$ cat config.mk
export PLATFORM = asap7
export DESIGN_NAME = overload_frame_detector
export DESIGN_NICKNAME = d
export VERILOG_FILES = /design/src/rtl/overload_frame_detector.sv
export SDC_FILE = /design/constraint.sdc
export NUM_CORES = 1
export LEC_CHECK = 0
export ABC_CLOCK_PERIOD_IN_PS = 190
export BUFFER_PORTS_ARGS = -buffer_cell BUFx2_ASAP7_75t_R
export CAP_MARGIN = 20
export CORE_MARGIN = 1.5
export CORE_UTILIZATION = 45
export CORNER = BC
export CTS_CLUSTER_SIZE = 20
export DETAILED_ROUTE_END_ITERATION = 8
export PLACE_DENSITY = 0.67
export SETUP_SLACK_MARGIN = 2.0
export SLEW_MARGIN = 20
export SYNTH_ARGS = -nofsm -noshare
export SYNTH_HDL_FRONTEND = slang
export SYNTH_SLANG_ARGS = --single-unit
$ cat constraint.sdc
# times in ps, capacitances in fF
create_clock -name clock -period 190 [get_ports clock]
set_input_delay 19 -clock clock [delete_from_list [all_inputs] [get_ports clock]]
set_output_delay 19 -clock clock [all_outputs]
set_load 2 [all_outputs]
$ cat src/rtl/overload_frame_detector.sv
// Receive-side CAN overload frame detector: recognises the overload flag during
// intermission/EOF, follows flag superposition and checks the recessive delimiter.
module overload_frame_detector #(
    parameter int unsigned FLAG_LEN     = 6,
    parameter int unsigned DELIM_LEN    = 8,
    parameter int unsigned MAX_DOMINANT = 14
) (
    input  logic       clock,
    input  logic       reset_n,
    input  logic       enable,
    input  logic       sample_point,
    input  logic       rx_bit,
    input  logic       intermission_active,
    input  logic [1:0] intermission_bit,
    input  logic       eof_last_bit,
    input  logic       clear_count,
    output logic       overload_active,
    output logic       overload_detected,
    output logic       overload_frame_received,
    output logic       form_error,
    output logic [1:0] overload_count,
    output logic [3:0] dominant_count
);

    localparam logic [3:0] FLAG_LEN_C  = 4'(FLAG_LEN);
    localparam logic [3:0] DELIM_LEN_C = 4'(DELIM_LEN);
    localparam logic [3:0] MAX_DOM_C   = 4'(MAX_DOMINANT);

    typedef enum logic [2:0] {
        S_IDLE,
        S_FLAG,
        S_SUPERPOS,
        S_DELIM,
        S_COMPLETE,
        S_ERROR
    } state_t;

    state_t     state_q;
    logic       detected_q;
    logic       received_q;
    logic       form_error_q;
    logic [1:0] overload_count_q;
    logic [3:0] dominant_count_q;
    logic [3:0] delim_count_q;

    logic       trigger;
    logic [3:0] dom_inc;
    logic [3:0] delim_inc;
    logic [1:0] count_base;
    logic [1:0] count_d;

    always_comb begin
        // Dominant at intermission bit 2 is a start of frame, not an overload flag.
        trigger    = !rx_bit && ((intermission_active && (intermission_bit <= 2'd1)) || eof_last_bit);
        dom_inc    = (dominant_count_q == 4'hF) ? 4'hF : dominant_count_q + 4'd1;
        delim_inc  = delim_count_q + 4'd1;
        count_base = clear_count ? '0 : overload_count_q;
        count_d    = (count_base == 2'd3) ? 2'd3 : count_base + 2'd1;
    end

    always_ff @(posedge clock or negedge reset_n) begin
        if (!reset_n) begin
            state_q          <= S_IDLE;
            detected_q       <= 1'b0;
            received_q       <= 1'b0;
            form_error_q     <= 1'b0;
            overload_count_q <= '0;
            dominant_count_q <= '0;
            delim_count_q    <= '0;
        end else if (!enable) begin
            state_q          <= S_IDLE;
            detected_q       <= 1'b0;
            received_q       <= 1'b0;
            form_error_q     <= 1'b0;
            overload_count_q <= '0;
            dominant_count_q <= '0;
            delim_count_q    <= '0;
        end else begin
            detected_q       <= 1'b0;
            received_q       <= 1'b0;
            form_error_q     <= 1'b0;
            overload_count_q <= count_base;
            unique case (state_q)
                // COMPLETE/ERROR last one cycle but still accept a trigger sample.
                S_IDLE, S_COMPLETE, S_ERROR: begin
                    state_q          <= S_IDLE;
                    dominant_count_q <= '0;
                    delim_count_q    <= '0;
                    if (sample_point && trigger) begin
                        state_q          <= S_FLAG;
                        dominant_count_q <= 4'd1;
                        detected_q       <= 1'b1;
                    end
                end
                S_FLAG: begin
                    if (sample_point) begin
                        if (!rx_bit) begin
                            dominant_count_q <= dom_inc;
                            if (dom_inc >= FLAG_LEN_C) state_q <= S_SUPERPOS;
                        end else begin
                            state_q      <= S_ERROR;
                            form_error_q <= 1'b1;
                        end
                    end
                end
                S_SUPERPOS: begin
                    if (sample_point) begin
                        if (!rx_bit) begin
                            dominant_count_q <= dom_inc;
                            if (dom_inc >= MAX_DOM_C) begin
                                state_q      <= S_ERROR;
                                form_error_q <= 1'b1;
                            end
                        end else begin
                            state_q          <= S_DELIM;
                            delim_count_q    <= 4'd1;
                            dominant_count_q <= '0;
                        end
                    end
                end
                S_DELIM: begin
                    if (sample_point) begin
                        if (rx_bit) begin
                            delim_count_q <= delim_inc;
                            if (delim_inc >= DELIM_LEN_C) begin
                                state_q          <= S_COMPLETE;
                                received_q       <= 1'b1;
                                overload_count_q <= count_d;
                            end
                        end else begin
                            state_q      <= S_ERROR;
                            form_error_q <= 1'b1;
                        end
                    end
                end
                default: state_q <= S_IDLE;
            endcase
        end
    end

    assign overload_active         = (state_q == S_FLAG) || (state_q == S_SUPERPOS) || (state_q == S_DELIM);
    assign overload_detected       = detected_q;
    assign overload_frame_received = received_q;
    assign form_error              = form_error_q;
    assign overload_count          = overload_count_q;
    assign dominant_count          = dominant_count_q;

endmodule

==> flow_summary.json <==
{
  "drive_gt1_share_pct": 40.2,
  "synth_warnings": 1,
  "multiInputGateArea_sq_um": 8.08,
  "drt_wl_total_um": 307,
  "ys_seq_elements": 16,
  "synth_largest_area_cell": "DFFASRHQNx1",
  "critical_path_class": "flip-flop to flip-flop",
  "finalSetupTns_ps": 0,
  "startpoint_type": "flip-flop",
  "syn_avg_cell_area_sq_um": 0.130,
  "rows": 21,
  "finalSetupViolCount": 0,
  "vias_per_cell": 6.03,
  "detail_route.wl_per_cell_um": 1.49,
  "cts.sinks": 16,
  "worstSetupStartpoint": "state_q[0]",
  "synth-seq-area-share_pct": 39.0,
  "tightest_slew_ps": 53.2,
  "crit_required_ps": 210,
  "ios": 20,
  "synth_cell_types": 27,
  "grt_pass1_vias": 1131,
  "layout_commonest_cell": "BUFx2",
  "clock.fmax_ghz": 5.59,
  "drcViolationCount": 0,
  "post-place-ws_ps": 14.8,
  "ctsRootBufferMaster": "BUFx2",
  "peakVddDrop_v": 0.0106,
  "synth_top_cell_area_share_pct": 39.0,
  "drv_slew": 0,
  "crit_arrival_ps": 199,
  "timing.rr.start": "state_q[0]",
  "drt_pass1_iterations": 3,
  "grt_pass1_wl_um": 499,
  "postCtsResizedCells": 0,
  "p_total_w": 0.000392,
  "max_cap_violations": 0,
  "clock_latency_ps": 32,
  "status": "finished clean",
  "final_cell_mix": "BUFx2, INVx1, DFFASRHQNx1, TIEHIx1",
  "cts_made_buffers": 3,
  "critical_path.max_fanout": 7,
  "pwr_density_cell_nw_per_um2": 20000,
  "finalCritPeriodShare_pct": 94.1,
  "groute.usage.overall_pct": 4.90,
  "dr_total_vias": 1242,
  "path_clk_slew_ps": 22,
  "period_minus_slack_ps": 179,
  "htreeDepth": 1,
  "grt-ovfl-total": 0,
  "drtIter0Drc": 32,
  "timing.final.hold_violations": 0,
  "yosys_most_used_dff": "DFFASRHQNx1",
  "grt_setup_unrepaired": "no",
  "dieArea_sq_um": 78.8,
  "drtAntennaViolNets": 0,
  "area_growth_pct": 26.4,
  "die_h_um": 8.88,
  "synth_area_leaders": "DFFASRHQNx1, AO21x1, OA21x2, AND2x2, AND3x1",
  "fin_nets": 175,
  "setup_ws_ps": 11.3,
  "start_util_pct": 47.0,
  "die_w_um": 8.88,
  "register_area_sq_um": 6.07,
  "io_buffer_count": 18,
  "netlist_area_sq_um": 15.5,
  "antenna_cells": 0,
  "p_leak_nw": 10.8,
  "postLayoutCoreUtil_pct": 59.4,
  "clockBufferDepth": 2,
  "cp-end-kind": "flip-flop",
  "timing.slew.headroom_pct": 83.4,
  "grt_max_degree": 17,
  "globalplace.congestion": 0.481,
  "coreArea_sq_um": 33.1,
  "synth_async_sr_flop_share_pct": 100,
  "netlist_instances": 120,
  "dp_hpwl_um": 246,
  "cts_tree": "built",
  "finalClockSkew_ps": 2.45,
  "nFillCells": 189,
  "hold_path.class": "input pin to async pin"
}
flip-flops by register name, indices dropped and copies added, names as in the netlist:
| signal | flops |
|---|---|
| state_q | 3 |
| form_error | 1 |
| dominant_count | 4 |
| delim_count_q | 4 |
| overload_frame_received | 1 |
| overload_count | 2 |
| overload_detected | 1 |
repair_timing:
action | CTS | global route
setup buffers | 1 | 0
setup endpoints to repair | 1 | 0
endpoints found under the hold margin | 16 | 0
hold buffers | 1 | 0
synthesized netlist by cell type, drive strengths merged, types with 2 or more instances:
| master | number |
|---|---|
| OAI21 | 6 |
| OR2 | 4 |
| BUF | 5 |
| AO32 | 3 |
| AND3 | 10 |
| AO21 | 11 |
| AND5 | 2 |
| AO221 | 3 |
| AND2 | 11 |
| OA21 | 9 |
| NOR2 | 5 |
| OA211 | 5 |
| INV | 19 |
| DFFASRHQN | 16 |
| AOI21 | 3 |
worst max-delay path, cell delays in order, from the launching register on:
cell and delay [ps]:
DFFASRHQNx1 58, BUFx3 26, OA21x2 15, AO221x2 27, AOI21x1 16, OA211x2 22
layout make-up:
| class | count | area share, % |
|---|---|---|
| repair buffers | 30 | 12.0 |
| tie cells | 16 | 3.56 |
| inverters | 19 | 4.23 |
| flip-flops and latches | 16 | 30.9 |
| multi-input cells | 79 | 41.1 |
| well taps | 42 | 6.24 |
| clock buffers | 4 | 2.00 |
routing by layer:
metal | track usage [%] | vias up | wire, um
M1 | - | 487 | -
M2 | 10.4 | 675 | 119
M3 | 10.2 | 65 | 154
M4 | 1.62 | 15 | 21
M5 | 1.51 | 0 | 12
M6 | 0 | 0 | 0
M7 | 0 | - | 0
where the power goes:
group	leakage [nW]	switching (W)	internal [W]
Combinational	8.92	0.0000957	0.000106
Sequential	1.62	0.0000131	0.0000921
Clock	0.283	0.0000410	0.0000450
Total	10.8	0.000150	0.000243
per-stage QoR:
step	hold slack, ps	area [sq um]	cells
5_1_grt	1.51	19.6	206
2_1_floorplan	2.10	16.2	135
3_3_place_gp	25.4	19.1	200
6_report	0.927	19.6	206
3_5_place_dp	25.6	19.1	200
4_1_cts	1.43	19.6	206
worst paths after layout:
path / to / cells after the start / slack (ps)
worst max-delay path: state_q[2] / 5 / 11
worst min-delay path: delim_count_q[1] / 2 / 0.9
worst max register to register: state_q[2] / 5 / 11
worst min register to register: delim_count_q[3] / 2 / 51
max in group asynchronous: dominant_count[2] / 2 / 176
min in group clock: overload_detected / 3 / 12
logic make-up (layout without fill, tap and decap cells):
| group | Yosys count | in the layout | share of synthesized area (%) |
|---|---|---|---|
| xor+xnor | 2 | 2 | 2.06 |
| simple gates | 36 | 36 | 21.3 |
| other cells | 1 | 16 | 0.281 |
| compound gates | 41 | 41 | 28.6 |
| flops | 16 | 16 | 39.0 |
| buf+inv | 24 | 53 | 8.72 |
Note: power is estimated with default switching activity, not from simulation.
